`src/rtl/alu_pkg.sv`:
```
// -----------------------------------------------------------------------------
// alu_pkg
// Shared definitions for the ALU operand/opcode sequencer:
//   - state_t   : sequencer states (IDLE / EXEC / DONE)
//   - CODIGO_W  : width of the ALU operation code
//   - WIDTH_DEF : default operand/result width
//   - CNT_W     : width of the EXEC wait counter (covers ALU_LAT-1 up to 14)
// Optional feature macro used by the top module: ALU_SEQ_CHAIN_EN
// -----------------------------------------------------------------------------
package alu_pkg;

   localparam int CODIGO_W  = 3;
   localparam int WIDTH_DEF = 4;
   localparam int CNT_W     = 4;

   typedef enum logic [1:0] {
      IDLE = 2'd0,
      EXEC = 2'd1,
      DONE = 2'd2
   } state_t;

endpackage

```
`src/rtl/alu_seq_cnt.sv`:
```
// -----------------------------------------------------------------------------
// alu_seq_cnt
// Down-counter with synchronous load, zero flag and asynchronous reset.
// Used to time how long the ALU inputs are held before the result is sampled.
// Ports:
//   clk      : clock, rising edge
//   rst      : asynchronous reset, active-high (count -> 0)
//   load     : load load_val on the next edge (has priority over dec)
//   load_val : value to load
//   dec      : decrement on the next edge; saturates at zero
//   count    : current counter value
//   zero     : count == 0
// -----------------------------------------------------------------------------
module alu_seq_cnt #(
   parameter int W = 4
) (
   input  logic         clk,
   input  logic         rst,
   input  logic         load,
   input  logic [W-1:0] load_val,
   input  logic         dec,
   output logic [W-1:0] count,
   output logic         zero
);

   // NOTE: sequential state is always assigned with <= so every flop samples
   // the pre-edge values of its inputs, independent of block ordering.
   always_ff @(posedge clk or posedge rst) begin
      if (rst) begin
         count <= '0;
      end else if (load) begin
         count <= load_val;
      end else if (dec && (count != '0)) begin
         count <= count - 1'b1;
      end
   end

   assign zero = (count == '0);

endmodule

```
`src/rtl/alu_secuenciador.sv`:
```
// -----------------------------------------------------------------------------
// alu_secuenciador
// Upstream operand/opcode sequencer for the ALU. Accepts one request at a time
// over a valid/ready handshake, drives and holds OP1/OP2/codigo for ALU_LAT
// cycles, samples the ALU result and offers it downstream over a second
// valid/ready handshake.
//
// Parameters:
//   WIDTH   : operand and result width
//   ALU_LAT : cycles the ALU inputs are held before sampling (1..15)
// Ports:
//   clk, rst                       : clock, asynchronous active-high reset
//   in_valid / in_ready            : request handshake
//   in_op1, in_op2, in_codigo      : request payload
//   in_chain                       : (ALU_SEQ_CHAIN_EN only) load OP1 from out_res
//   OP1, OP2, codigo               : registered operands/code driven to the ALU
//   alu_res                        : combinational ALU result
//   out_valid / out_ready          : result handshake
//   out_res, out_codigo            : captured result and its operation code
//
// Optional feature macro: ALU_SEQ_CHAIN_EN (accumulator-style chaining).
// -----------------------------------------------------------------------------
module alu_secuenciador
   import alu_pkg::*;
#(
   parameter int WIDTH   = WIDTH_DEF,
   parameter int ALU_LAT = 1
) (
   input  logic                clk,
   input  logic                rst,
   input  logic                in_valid,
   output logic                in_ready,
   input  logic [WIDTH-1:0]    in_op1,
   input  logic [WIDTH-1:0]    in_op2,
   input  logic [CODIGO_W-1:0] in_codigo,
`ifdef ALU_SEQ_CHAIN_EN
   input  logic                in_chain,
`endif
   output logic [WIDTH-1:0]    OP1,
   output logic [WIDTH-1:0]    OP2,
   output logic [CODIGO_W-1:0] codigo,
   input  logic [WIDTH-1:0]    alu_res,
   output logic                out_valid,
   input  logic                out_ready,
   output logic [WIDTH-1:0]    out_res,
   output logic [CODIGO_W-1:0] out_codigo
);

   // Stop elaboration on an out-of-range latency; the counter cannot express it.
   generate
      if ((ALU_LAT < 1) || (ALU_LAT > 15)) begin : g_bad_lat
         $error("alu_secuenciador: ALU_LAT must be in 1..15");
      end
   endgenerate

   localparam logic [CNT_W-1:0] LAT_LOAD = CNT_W'(ALU_LAT - 1);

   state_t             state;
   logic               accept;
   logic               cnt_zero;
   logic [CNT_W-1:0]   cnt_val;
   logic [WIDTH-1:0]   op1_next;

   // in_ready is a registered copy of "state == IDLE", so acceptance never
   // depends combinationally on in_valid.
   assign accept = in_ready && in_valid;

`ifdef ALU_SEQ_CHAIN_EN
   // Chaining feeds the previous captured result back as operand 1.
   assign op1_next = in_chain ? out_res : in_op1;
`else
   assign op1_next = in_op1;
`endif

   alu_seq_cnt #(
      .W (CNT_W)
   ) u_cnt (
      .clk      (clk),
      .rst      (rst),
      .load     (accept),
      .load_val (LAT_LOAD),
      .dec      (state == EXEC),
      .count    (cnt_val),
      .zero     (cnt_zero)
   );

   always_ff @(posedge clk or posedge rst) begin
      if (rst) begin
         state      <= IDLE;
         in_ready   <= 1'b1;
         out_valid  <= 1'b0;
         OP1        <= '0;
         OP2        <= '0;
         codigo     <= '0;
         out_res    <= '0;
         out_codigo <= '0;
      end else begin
         case (state)
            IDLE: begin
               if (in_valid) begin
                  OP1      <= op1_next;
                  OP2      <= in_op2;
                  codigo   <= in_codigo;
                  in_ready <= 1'b0;
                  state    <= EXEC;
               end
            end
            EXEC: begin
               // The counter reaches zero on the last cycle of the hold window;
               // alu_res is sampled on the edge that ends that cycle.
               if (cnt_zero) begin
                  out_res    <= alu_res;
                  out_codigo <= codigo;
                  out_valid  <= 1'b1;
                  state      <= DONE;
               end
            end
            DONE: begin
               if (out_ready) begin
                  out_valid <= 1'b0;
                  in_ready  <= 1'b1;
                  state     <= IDLE;
               end
            end
            default: begin
               out_valid <= 1'b0;
               in_ready  <= 1'b1;
               state     <= IDLE;
            end
         endcase
      end
   end

   // cnt_val is only observed through cnt_zero.
   logic unused_cnt;
   assign unused_cnt = ^cnt_val;

endmodule

```
`config.mk`:
```
export PLATFORM = ihp-sg13g2
export DESIGN_NAME = alu_secuenciador
export DESIGN_NICKNAME = d
export VERILOG_FILES = /design/src/rtl/alu_pkg.sv /design/src/rtl/alu_seq_cnt.sv /design/src/rtl/alu_secuenciador.sv
export SDC_FILE = /design/constraint.sdc
export NUM_CORES = 1
export LEC_CHECK = 0
export BUFFER_PORTS_ARGS = -buffer_cell sg13g2_buf_2
export CORE_UTILIZATION = 47
export CTS_BUF_LIST = sg13g2_buf_4
export CTS_CLUSTER_DIAMETER = 80
export DETAILED_ROUTE_END_ITERATION = 7
export PLACE_DENSITY = 0.8
export SYNTH_ARGS = -nofsm -noshare
export SYNTH_HDL_FRONTEND = slang
export SYNTH_HIERARCHICAL = 1
export SYNTH_SLANG_ARGS = --single-unit
```
`constraint.sdc`:
```
create_clock -name clk -period 1.1 [get_ports clk]
set_clock_uncertainty 0.15 [all_clocks]
set_input_delay 0.11 -clock clk [delete_from_list [all_inputs] [get_ports clk]]
set_output_delay 0.11 -clock clk [all_outputs]
set_load 0.005 [all_outputs]
```
==> results.sh, run 1 <==
export IMPL_numCtsBuffers=5
export IMPL_syn2layout_area_growth_pct=39.4
export IMPL_cts_root_buffer="buf_4"
export IMPL_io_buffers=38
export IMPL_fin_cells=163
export IMPL_coreArea_sq_um=3920
export IMPL_dp_cells=138
export IMPL_cp_num_buf_inv=1
export IMPL_synth_top_cell_area_share=0.632
export IMPL_synth_main_ff_cell="dfrbpq_1"
export IMPL_pre_cts_slack_ns=0.0213
export IMPL_insertion_delay_ns=0.19
export IMPL_maxSlewHeadroom=0.907
export IMPL_num_io_pins=39
export IMPL_outcome="finished clean"
export IMPL_hpwlAfterDp_mm=3.01
export IMPL_synth_most_common_cell="dfrbpq_1"
export IMPL_route_detailed_drc=0
export IMPL_p_leak_nw=94.0
export IMPL_yosys_area_top_type="dfrbpq_1"
export IMPL_wl_per_cell_um=25.3
export IMPL_yosys_top_cells_count="dfrbpq_1 (26), mux2_1 (18), inv_1 (8), o21ai_1 (7), nand2_1 (5)"
export IMPL_first_global_vias=885
export IMPL_cp_arrival_ns=0.98
export IMPL_slew_violations=0
export IMPL_synth_area_top_cells="dfrbpq_1 (63%), mux2_1 (16%), o21ai_1 (3.2%)"
export IMPL_seq_area_frac_synth=0.632
export IMPL_die_x_um=100
export IMPL_max_vdd_ir_drop_mv=3.71
export IMPL_critical_path_top_delay_family="simple AND/OR/NAND/NOR gates"
export IMPL_stdcell_area_sq_um=2810
export IMPL_drive_gt1_frac=0.319
export IMPL_grt_max_degree=9
export IMPL_crit_path_end_kind="register"
export IMPL_top_layer_used="Metal4"
export IMPL_finalSetupTns_ns=0
export IMPL_cap_violations=0
export IMPL_fin_ws_ns=0.0385
export IMPL_place_area_sq_um=2430
export IMPL_worst_pin_slew_ns=0.234
export IMPL_drv_fanout=0
export IMPL_vias_per_cell=5.39
export IMPL_syn_inst=89
export IMPL_ant_nets=0
export IMPL_critPathMaxFanout=8
export IMPL_route_metal4_wl_um=103
export IMPL_start_util=0.514
export IMPL_finalNetCount=182
export IMPL_taps=0
export IMPL_die_y_um=100
export IMPL_antenna_found_initial=0
export IMPL_path_cells="or4_1, inv_2, nand2_2, mux2_1"
export IMPL_wl_metal2_mm=2.41
export IMPL_row_count=16
export IMPL_setup_violations=0
export IMPL_power_mw=3.53
export IMPL_synth_cell_types=21
export IMPL_timing_fmax_mhz=942
export IMPL_place_gp_congestion=0.448
export IMPL_n_antenna_cell=0
export IMPL_avgSynthCellArea_sq_um=22.6
export IMPL_clock_sinks=26
export IMPL_first_pass_iters=4
export IMPL_post_route_period_util=0.965
export IMPL_wirelength_mm=4.12
export IMPL_whs_ns=0.0350
export IMPL_fin_util=0.717
export IMPL_grt_ovfl_total=0
export IMPL_start_kind="register"
export IMPL_syn_cell_area_sq_um=2020
export IMPL_slowest_delay_ns=0.22
export IMPL_grt_pass1_wl_mm=6.06
export IMPL_cts_tree="done"
export IMPL_clk_pin_slew_ns=0.05
export IMPL_hp_class="input port to register"
export IMPL_hold_viol=0
export IMPL_drt_iter0_drc=44
export IMPL_synth_seq_cells=26
export IMPL_dieArea_sq_um=10100
export IMPL_vias=879
export IMPL_wl_metal3_mm=1.60
export IMPL_grt_use_total=0.0578
export IMPL_cpMaxStageDelayCell="or4_1"
export IMPL_htree_num_levels=2
export IMPL_fillers=166
export IMPL_yosys_warnings=4
export IMPL_period_needed_ns=1.06
export IMPL_cp_data_required_time_ns=1.02
export IMPL_powerDensity_nw_per_um2=1260
export IMPL_clk_path_buf_depth=2
export IMPL_critPathKind="register to register"
-- sequential cells by signal (all words and copies together) (netlist names) --
name,count
out_valid,1
OP2,4
out_res,4
codigo,3
out_codigo,3
in_ready,1
OP1,4
u_cnt/count,4
state,2
-- worst reg2reg max path: stages, from the launching register on --
cell	delay, ns
dfrbpq_2	0.20
or4_1	0.22
inv_2	0.05
nand2_2	0.13
mux2_1	0.18
-- placed cells by master, fill, tap and decap left out, drive strengths merged --
cell type	n
nand2	6
buf	53
o21ai	7
or4	2
nand3	1
dfrbpq	26
nor2b	4
tielo	4
nor2	2
inv	10
a21oi	3
dlygate4sd3	17
a22oi	2
nand2b	4
nor3	2
nand3b	2
mux2	18
-- final timing paths --
path                                      from             end  slack, ns  cells after the start
worst max register to register  u_cnt/count[2]   out_codigo[1]       0.04                      4
worst min-delay path                  in_valid        in_ready       0.03                      3
worst max-delay path            u_cnt/count[2]   out_codigo[1]       0.04                      4
min in group asynchronous                  rst  u_cnt/count[0]       0.04                      2
worst min register to register       out_valid       out_valid       0.17                      2
max in group asynchronous                  rst          OP1[3]       0.45                      3
-- layout make-up --
type / instances / area (sq um) / area share
multi-input combinational: 53 / 680 / 0.242
clock inverter: 2 / 10.9 / 0.00387
clock buffer: 5 / 72.6 / 0.0258
tie: 4 / 29.0 / 0.0103
inverter: 8 / 45.4 / 0.0161
sequential: 26 / 1280 / 0.454
timing repair buffer: 65 / 697 / 0.248
-- per-layer routing --
layer,up-vias,track usage
Metal5,-,0
Metal4,0,0
Metal3,27,0.0776
Metal2,382,0.165
Metal1,470,-
-- logic make-up after synthesis --
family,synth area share
compound gates,0.0585
buf+inv,0.0288
simple gates,0.115
other cells,0.00360
flops,0.632
mux,0.162
-- power by group --
group,total (mW),switching (mW),internal [mW]
Combinational,1.07,0.427,0.645
Clock,0.369,0.195,0.173
Sequential,2.09,0.183,1.91
Total,3.53,0.806,2.73
-- timing repair --
item | 4_1_cts | 5_1_grt
setup buffers | 1 | 0
gates cloned | 0 | 0
gates resized for setup | 0 | 3
endpoints found under the hold margin | 18 | 0
hold buffers | 17 | 0
endpoints found under the setup margin | 2 | 9
(Power assumes the default switching activity.)
==> inputs of run 2 (changes only) <==
--- a/config.mk
+++ b/config.mk
@@ -6,11 +6,12 @@
 export NUM_CORES = 1
 export LEC_CHECK = 0
 export BUFFER_PORTS_ARGS = -buffer_cell sg13g2_buf_2
-export CORE_UTILIZATION = 47
+export CORE_UTILIZATION = 40
 export CTS_BUF_LIST = sg13g2_buf_4
 export CTS_CLUSTER_DIAMETER = 80
 export DETAILED_ROUTE_END_ITERATION = 7
-export PLACE_DENSITY = 0.8
+export PLACE_DENSITY = 0.7
+export RECOVER_POWER = 100
 export SYNTH_ARGS = -nofsm -noshare
 export SYNTH_HDL_FRONTEND = slang
 export SYNTH_HIERARCHICAL = 1
==> results.sh, run 2 (synthesis results as in run 1) <==
export IMPL_outcome="finished clean"
export IMPL_multi_input_area_sq_um=680
export IMPL_num_io_pins=39
export IMPL_cts_root_buffer="buf_4"
export IMPL_setup_violations=0
export IMPL_finalSetupTns_ns=0
export IMPL_critPathKind="register to register"
export IMPL_taps=0
export IMPL_cpMaxStageDelayCell="or4_1"
export IMPL_timing_fmax_mhz=969
export IMPL_start_kind="register"
export IMPL_mostFrequentLayoutCells="buf_1 (29), dfrbpq_1 (26), mux2_1 (18), buf_2 (18), dlygate4sd3_1 (17)"
export IMPL_wl_metal3_mm=1.72
export IMPL_vias_per_cell=5.34
export IMPL_clk_pin_slew_ns=0.05
export IMPL_cts_tree="done"
export IMPL_htree_num_levels=2
export IMPL_drv_fanout=0
export IMPL_wl_metal2_mm=2.19
export IMPL_die_y_um=106
export IMPL_antenna_found_initial=0
export IMPL_period_needed_ns=1.03
export IMPL_p_leak_nw=146
export IMPL_first_pass_iters=4
export IMPL_cp_arrival_ns=0.96
export IMPL_vias=871
export IMPL_hp_start="in_valid"
export IMPL_grt_ovfl_total=0
export IMPL_die_x_um=106
export IMPL_dieArea_sq_um=11200
export IMPL_first_global_vias=1001
export IMPL_grt_use_total=0.0536
export IMPL_wl_per_cell_um=24.0
export IMPL_route_metal4_wl_um=0
export IMPL_drt_iter0_drc=44
export IMPL_hold_viol=0
export IMPL_fin_cells=163
export IMPL_n_antenna_cell=0
export IMPL_row_count=18
export IMPL_finalNetCount=182
export IMPL_numCtsBuffers=5
export IMPL_cp_data_required_time_ns=1.03
export IMPL_hp_class="input port to register"
export IMPL_pre_cts_slack_ns=0.0120
export IMPL_wirelength_mm=3.91
export IMPL_startpoint="u_cnt/count[2]"
export IMPL_cap_violations=0
export IMPL_fin_util=0.579
export IMPL_fin_ws_ns=0.0684
export IMPL_grt_pass1_wl_mm=6.45
export IMPL_grt_max_degree=9
export IMPL_insertion_delay_ns=0.20
export IMPL_max_vdd_ir_drop_mv=4.17
export IMPL_rsz0062_at_grt="no"
export IMPL_syn2layout_area_growth_pct=37.8
export IMPL_route_detailed_drc=0
export IMPL_cp_num_buf_inv=2
export IMPL_slowest_delay_ns=0.22
export IMPL_register_area_sq_um=1270
export IMPL_post_route_period_util=0.938
export IMPL_layout_commonest_cell="buf_1"
export IMPL_slew_violations=0
export IMPL_ant_nets=0
export IMPL_path_cells="or4_1, inv_2, nand2_2, buf_2, mux2_1"
export IMPL_coreArea_sq_um=4800
export IMPL_clock_sinks=26
export IMPL_r2r_start="u_cnt/count[2]"
export IMPL_worst_pin_slew_ns=0.235
export IMPL_start_util=0.420
export IMPL_place_gp_congestion=0.471
export IMPL_io_buffers=38
export IMPL_dp_cells=137
export IMPL_powerDensity_nw_per_um2=1240
export IMPL_drive_gt1_frac=0.190
export IMPL_critical_path_top_delay_family="simple AND/OR/NAND/NOR gates"
export IMPL_maxSlewHeadroom=0.906
export IMPL_clk_path_buf_depth=2
export IMPL_hpwlAfterDp_mm=2.87
export IMPL_fillers=257
export IMPL_critPathMaxFanout=4
export IMPL_crit_path_end_kind="register"
==> run 2: cell types whose count changed in the layout (fill, tap and decap cells not counted) <==
cell | previous run | this run
buf_2 | 39 | 18
buf_1 | 9 | 29
buf_4 | 5 | 6
dfrbpq_1 | 25 | 26
dfrbpq_2 | 1 | 0
==> run 2: where the power goes <==
part	total [mW]	internal [mW]	switching, mW
Sequential	2.07	1.90	0.169
Clock	0.370	0.173	0.197
Combinational	1.01	0.591	0.416
Total	3.45	2.67	0.781
==> run 2: per-layer routing <==
metal   share of wire  global-route usage  up-vias
Metal5              0                   0        -
Metal4              0                   0        0
Metal3           0.44              0.0854        0
Metal2           0.56               0.135      405
Metal1              -                   -      466
==> run 2: what timing repair did <==
action | 4_1_cts | 5_1_grt
hold endpoints to repair | 18 | 0
cloned | 0 | 0
hold buffers | 17 | 0
setup buffers | 2 | 0
gates resized for setup | 0 | 2
endpoints found under the setup margin | 4 | 8
==> run 2: worst paths after layout <==
kind | slack [ns] | depth (start not counted) | endpoint
max | 0.07 | 5 | out_codigo[2]
min | 0.02 | 3 | in_ready
max reg2reg | 0.07 | 5 | out_codigo[2]
min reg2reg | 0.17 | 1 | out_res[1]
max in group asynchronous | 0.37 | 3 | OP1[1]
min in group asynchronous | 0.05 | 2 | u_cnt/count[3]
==> run 2: stage by stage <==
step,instance area [sq um],total power [mW],hold WS (ns)
finish,2780,3.45,0.0196
CTS,2840,3.55,0.0185
global route,2780,3.67,0.0282
global placement,2460,3.08,0.121
detailed placement,2460,3.11,0.112
floorplan,2040,2.65,0.0411
==> run 2: cell type report <==
cell class | count | share of cell area
clock inverter | 2 | 0.00392
multi-input combinational | 53 | 0.245
inverter | 8 | 0.0163
sequential | 26 | 0.459
tie | 4 | 0.0105
clock buffer | 5 | 0.0261
timing repair buffer | 65 | 0.240
==> run 2: worst reg2reg max path: stages, from the launching register on <==
cell and delay [ns]:
dfrbpq_1 0.20, or4_1 0.22, inv_2 0.05, nand2_2 0.05, buf_2 0.10, mux2_1 0.14
==> inputs of run 3 (changes only) <==
--- a/config.mk
+++ b/config.mk
@@ -5,12 +5,13 @@
 export SDC_FILE = /design/constraint.sdc
 export NUM_CORES = 1
 export LEC_CHECK = 0
+export ABC_AREA = 1
 export BUFFER_PORTS_ARGS = -buffer_cell sg13g2_buf_2
 export CORE_UTILIZATION = 40
 export CTS_BUF_LIST = sg13g2_buf_4
 export CTS_CLUSTER_DIAMETER = 80
 export DETAILED_ROUTE_END_ITERATION = 7
-export PLACE_DENSITY = 0.7
+export PLACE_DENSITY = 0.69
 export RECOVER_POWER = 100
 export SYNTH_ARGS = -nofsm -noshare
 export SYNTH_HDL_FRONTEND = slang
==> results.sh, run 3 <==
export IMPL_yosys_area_top_type="dfrbpq_1"
export IMPL_vias=1014
export IMPL_route_detailed_drc=0
export IMPL_metal2_usage=0.143
export IMPL_slew_violations=0
export IMPL_powerDensity_nw_per_um2=1180
export IMPL_fin_cells=214
export IMPL_start_util=0.412
export IMPL_die_x_um=109
export IMPL_synth_seq_cells=26
export IMPL_grt_max_degree=9
export IMPL_avgSynthCellArea_sq_um=15.8
export IMPL_row_count=19
export IMPL_synth_area_top_cells="dfrbpq_1 (59%), nand2_1 (11%), o21ai_1 (8.8%)"
export IMPL_critPathKind="register to register"
export IMPL_fillers=292
export IMPL_clk_path_buf_depth=2
export IMPL_use_metal3=0.0686
export IMPL_cp_arrival_ns=0.91
export IMPL_dieArea_sq_um=11800
export IMPL_clk_pin_slew_ns=0.05
export IMPL_syn2layout_area_growth_pct=34.1
export IMPL_synth_cell_types=20
export IMPL_syn_inst=138
export IMPL_dp_cells=188
export IMPL_n_antenna_cell=0
export IMPL_drive_gt1_frac=0.154
export IMPL_wl_per_cell_um=19.0
export IMPL_cpMostUsedCell="inv_1"
export IMPL_start_kind="register"
export IMPL_synth_main_ff_cell="dfrbpq_1"
export IMPL_crit_path_end_kind="register"
export IMPL_ant_nets=0
export IMPL_synth_most_common_cell="nand2_1"
export IMPL_cp_num_buf_inv=3
export IMPL_antenna_found_initial=0
export IMPL_path_cells="inv_1, nand3_1, inv_1, nand2_2, buf_2, o21ai_1"
export IMPL_register_area_sq_um=1280
export IMPL_multi_input_area_sq_um=666
export IMPL_route_metal4_wl_um=91
export IMPL_cap_violations=0
export IMPL_outcome="finished clean"
export IMPL_cts_root_buffer="buf_4"
export IMPL_die_y_um=109
export IMPL_taps=0
export IMPL_io_buffers=38
export IMPL_wl_metal2_mm=2.40
export IMPL_finalNetCount=233
export IMPL_grt_pass1_wl_mm=6.53
export IMPL_maxSlewHeadroom=0.907
export IMPL_clock_sinks=26
export IMPL_finalSetupTns_ns=0
export IMPL_slowest_delay_ns=0.19
export IMPL_critical_path_depth=6
export IMPL_synth_top_cell_area_share=0.586
export IMPL_yosys_top_cells_count="nand2_1 (32), inv_1 (27), dfrbpq_1 (26), o21ai_1 (21)"
export IMPL_rsz0062_at_grt="no"
export IMPL_hold_viol=0
export IMPL_yosys_warnings=4
export IMPL_metal4_usage=0
export IMPL_cpMaxStageDelayCell="dfrbpq_1"
export IMPL_max_vdd_ir_drop_mv=10.8
export IMPL_gr_max_usage_layer="Metal2"
export IMPL_period_needed_ns=1.00
export IMPL_wl_metal3_mm=1.57
export IMPL_drt_iter0_drc=58
export IMPL_layout_commonest_cell="buf_1"
export IMPL_num_io_pins=39
export IMPL_worst_pin_slew_ns=0.234
export IMPL_p_leak_nw=165
export IMPL_seq_area_frac_synth=0.586
export IMPL_coreArea_sq_um=5270
export IMPL_numCtsBuffers=5
export IMPL_critical_path_top_delay_family="buffers and inverters"
export IMPL_first_pass_iters=4
export IMPL_mostFrequentLayoutCells="buf_1 (34), nand2_1 (32), inv_1 (29), dfrbpq_1 (25), o21ai_1 (21)"
export IMPL_htree_num_levels=2
export IMPL_place_gp_congestion=0.544
export IMPL_timing_fmax_mhz=998
export IMPL_grt_use_total=0.0504
export IMPL_critPathMaxFanout=5
export IMPL_insertion_delay_ns=0.19
export IMPL_cp_data_required_time_ns=1.01
export IMPL_cts_tree="done"
export IMPL_grt_ovfl_total=0
export IMPL_drv_fanout=0
export IMPL_vias_per_cell=4.74
export IMPL_wirelength_mm=4.07
export IMPL_syn_cell_area_sq_um=2170
export IMPL_reg2regPathDepth=6
export IMPL_post_route_period_util=0.911
export IMPL_hpwlAfterDp_mm=3.12
export IMPL_hp_class="input port to async pin"
export IMPL_setup_violations=0
export IMPL_first_global_vias=997
-- run 3: changes by cell type after synthesis, moves of 3 or more --
cell,previous run,this run
mux2_1,18,0
nand2_1,5,32
inv_1,8,27
nand3_1,1,5
o21ai_1,7,21
a21oi_1,2,5
-- run 3: path summary, 6_finish.rpt --
| path | slack (ns) | start | end |
|---|---|---|---|
| max | 0.1 | u_cnt/count[2] | out_res[2] |
| min | 0.06 | rst | u_cnt/count[1] |
| max reg2reg | 0.1 | u_cnt/count[2] | out_res[2] |
| min reg2reg | 0.14 | OP1[1] | OP1[1] |
| max in group asynchronous | 0.35 | rst | codigo[1] |
| min in group clk | 0.11 | in_valid | in_ready |
-- run 3: cell type report --
type,instances,area share
Multi-Input combinational cell,78,0.229
Clock buffer,5,0.0249
Inverter,29,0.0567
Timing Repair Buffer,70,0.238
Sequential cell,26,0.438
Clock inverter,2,0.00374
Tie cell,4,0.00996
-- run 3: routing by layer --
metal   share of wire  vias up
Metal5              0        -
Metal4          0.022        0
Metal3           0.39       22
Metal2           0.59      400
Metal1              -      592
-- run 3: logic make-up (layout without fill, tap and decap cells) --
logic type      Yosys count  in the layout  share of synthesized area
buf+inv                  33            106                      0.104
xor+xnor                  2              2                     0.0134
other cells               1              4                    0.00334
flops                    26             26                      0.586
compound gates           27             27                      0.114
simple gates             49             49                      0.179
-- run 3: power breakdown --
group	internal (mW)	switching, mW	total [mW]
sequential	1.90	0.152	2.06
combinational	0.461	0.558	1.02
clock	0.173	0.191	0.365
total	2.54	0.901	3.44
-- run 3: what timing repair did --
action	4_1_cts	5_1_grt
setup buffers	0	3
resized for setup	0	1
hold buffers	16	0
setup endpoints to repair	0	8
endpoints found under the hold margin	16	0
-- run 3: through the flow --
step	cell area (sq um)	total power, mW	hold WS (ns)	utilization	setup slack, ns
6_report	2910	3.44	0.0575	0.552	0.0981
5_1_grt	2910	3.68	0.0688	0.552	0.00130
4_1_cts	2930	3.52	0.0484	0.556	0.0238
3_5_place_dp	2590	3.12	0.132	0.490	0.0467
3_3_place_gp	2590	3.07	0.128	0.490	0.0912
2_1_floorplan	2200	2.67	0.0700	-	0.0918
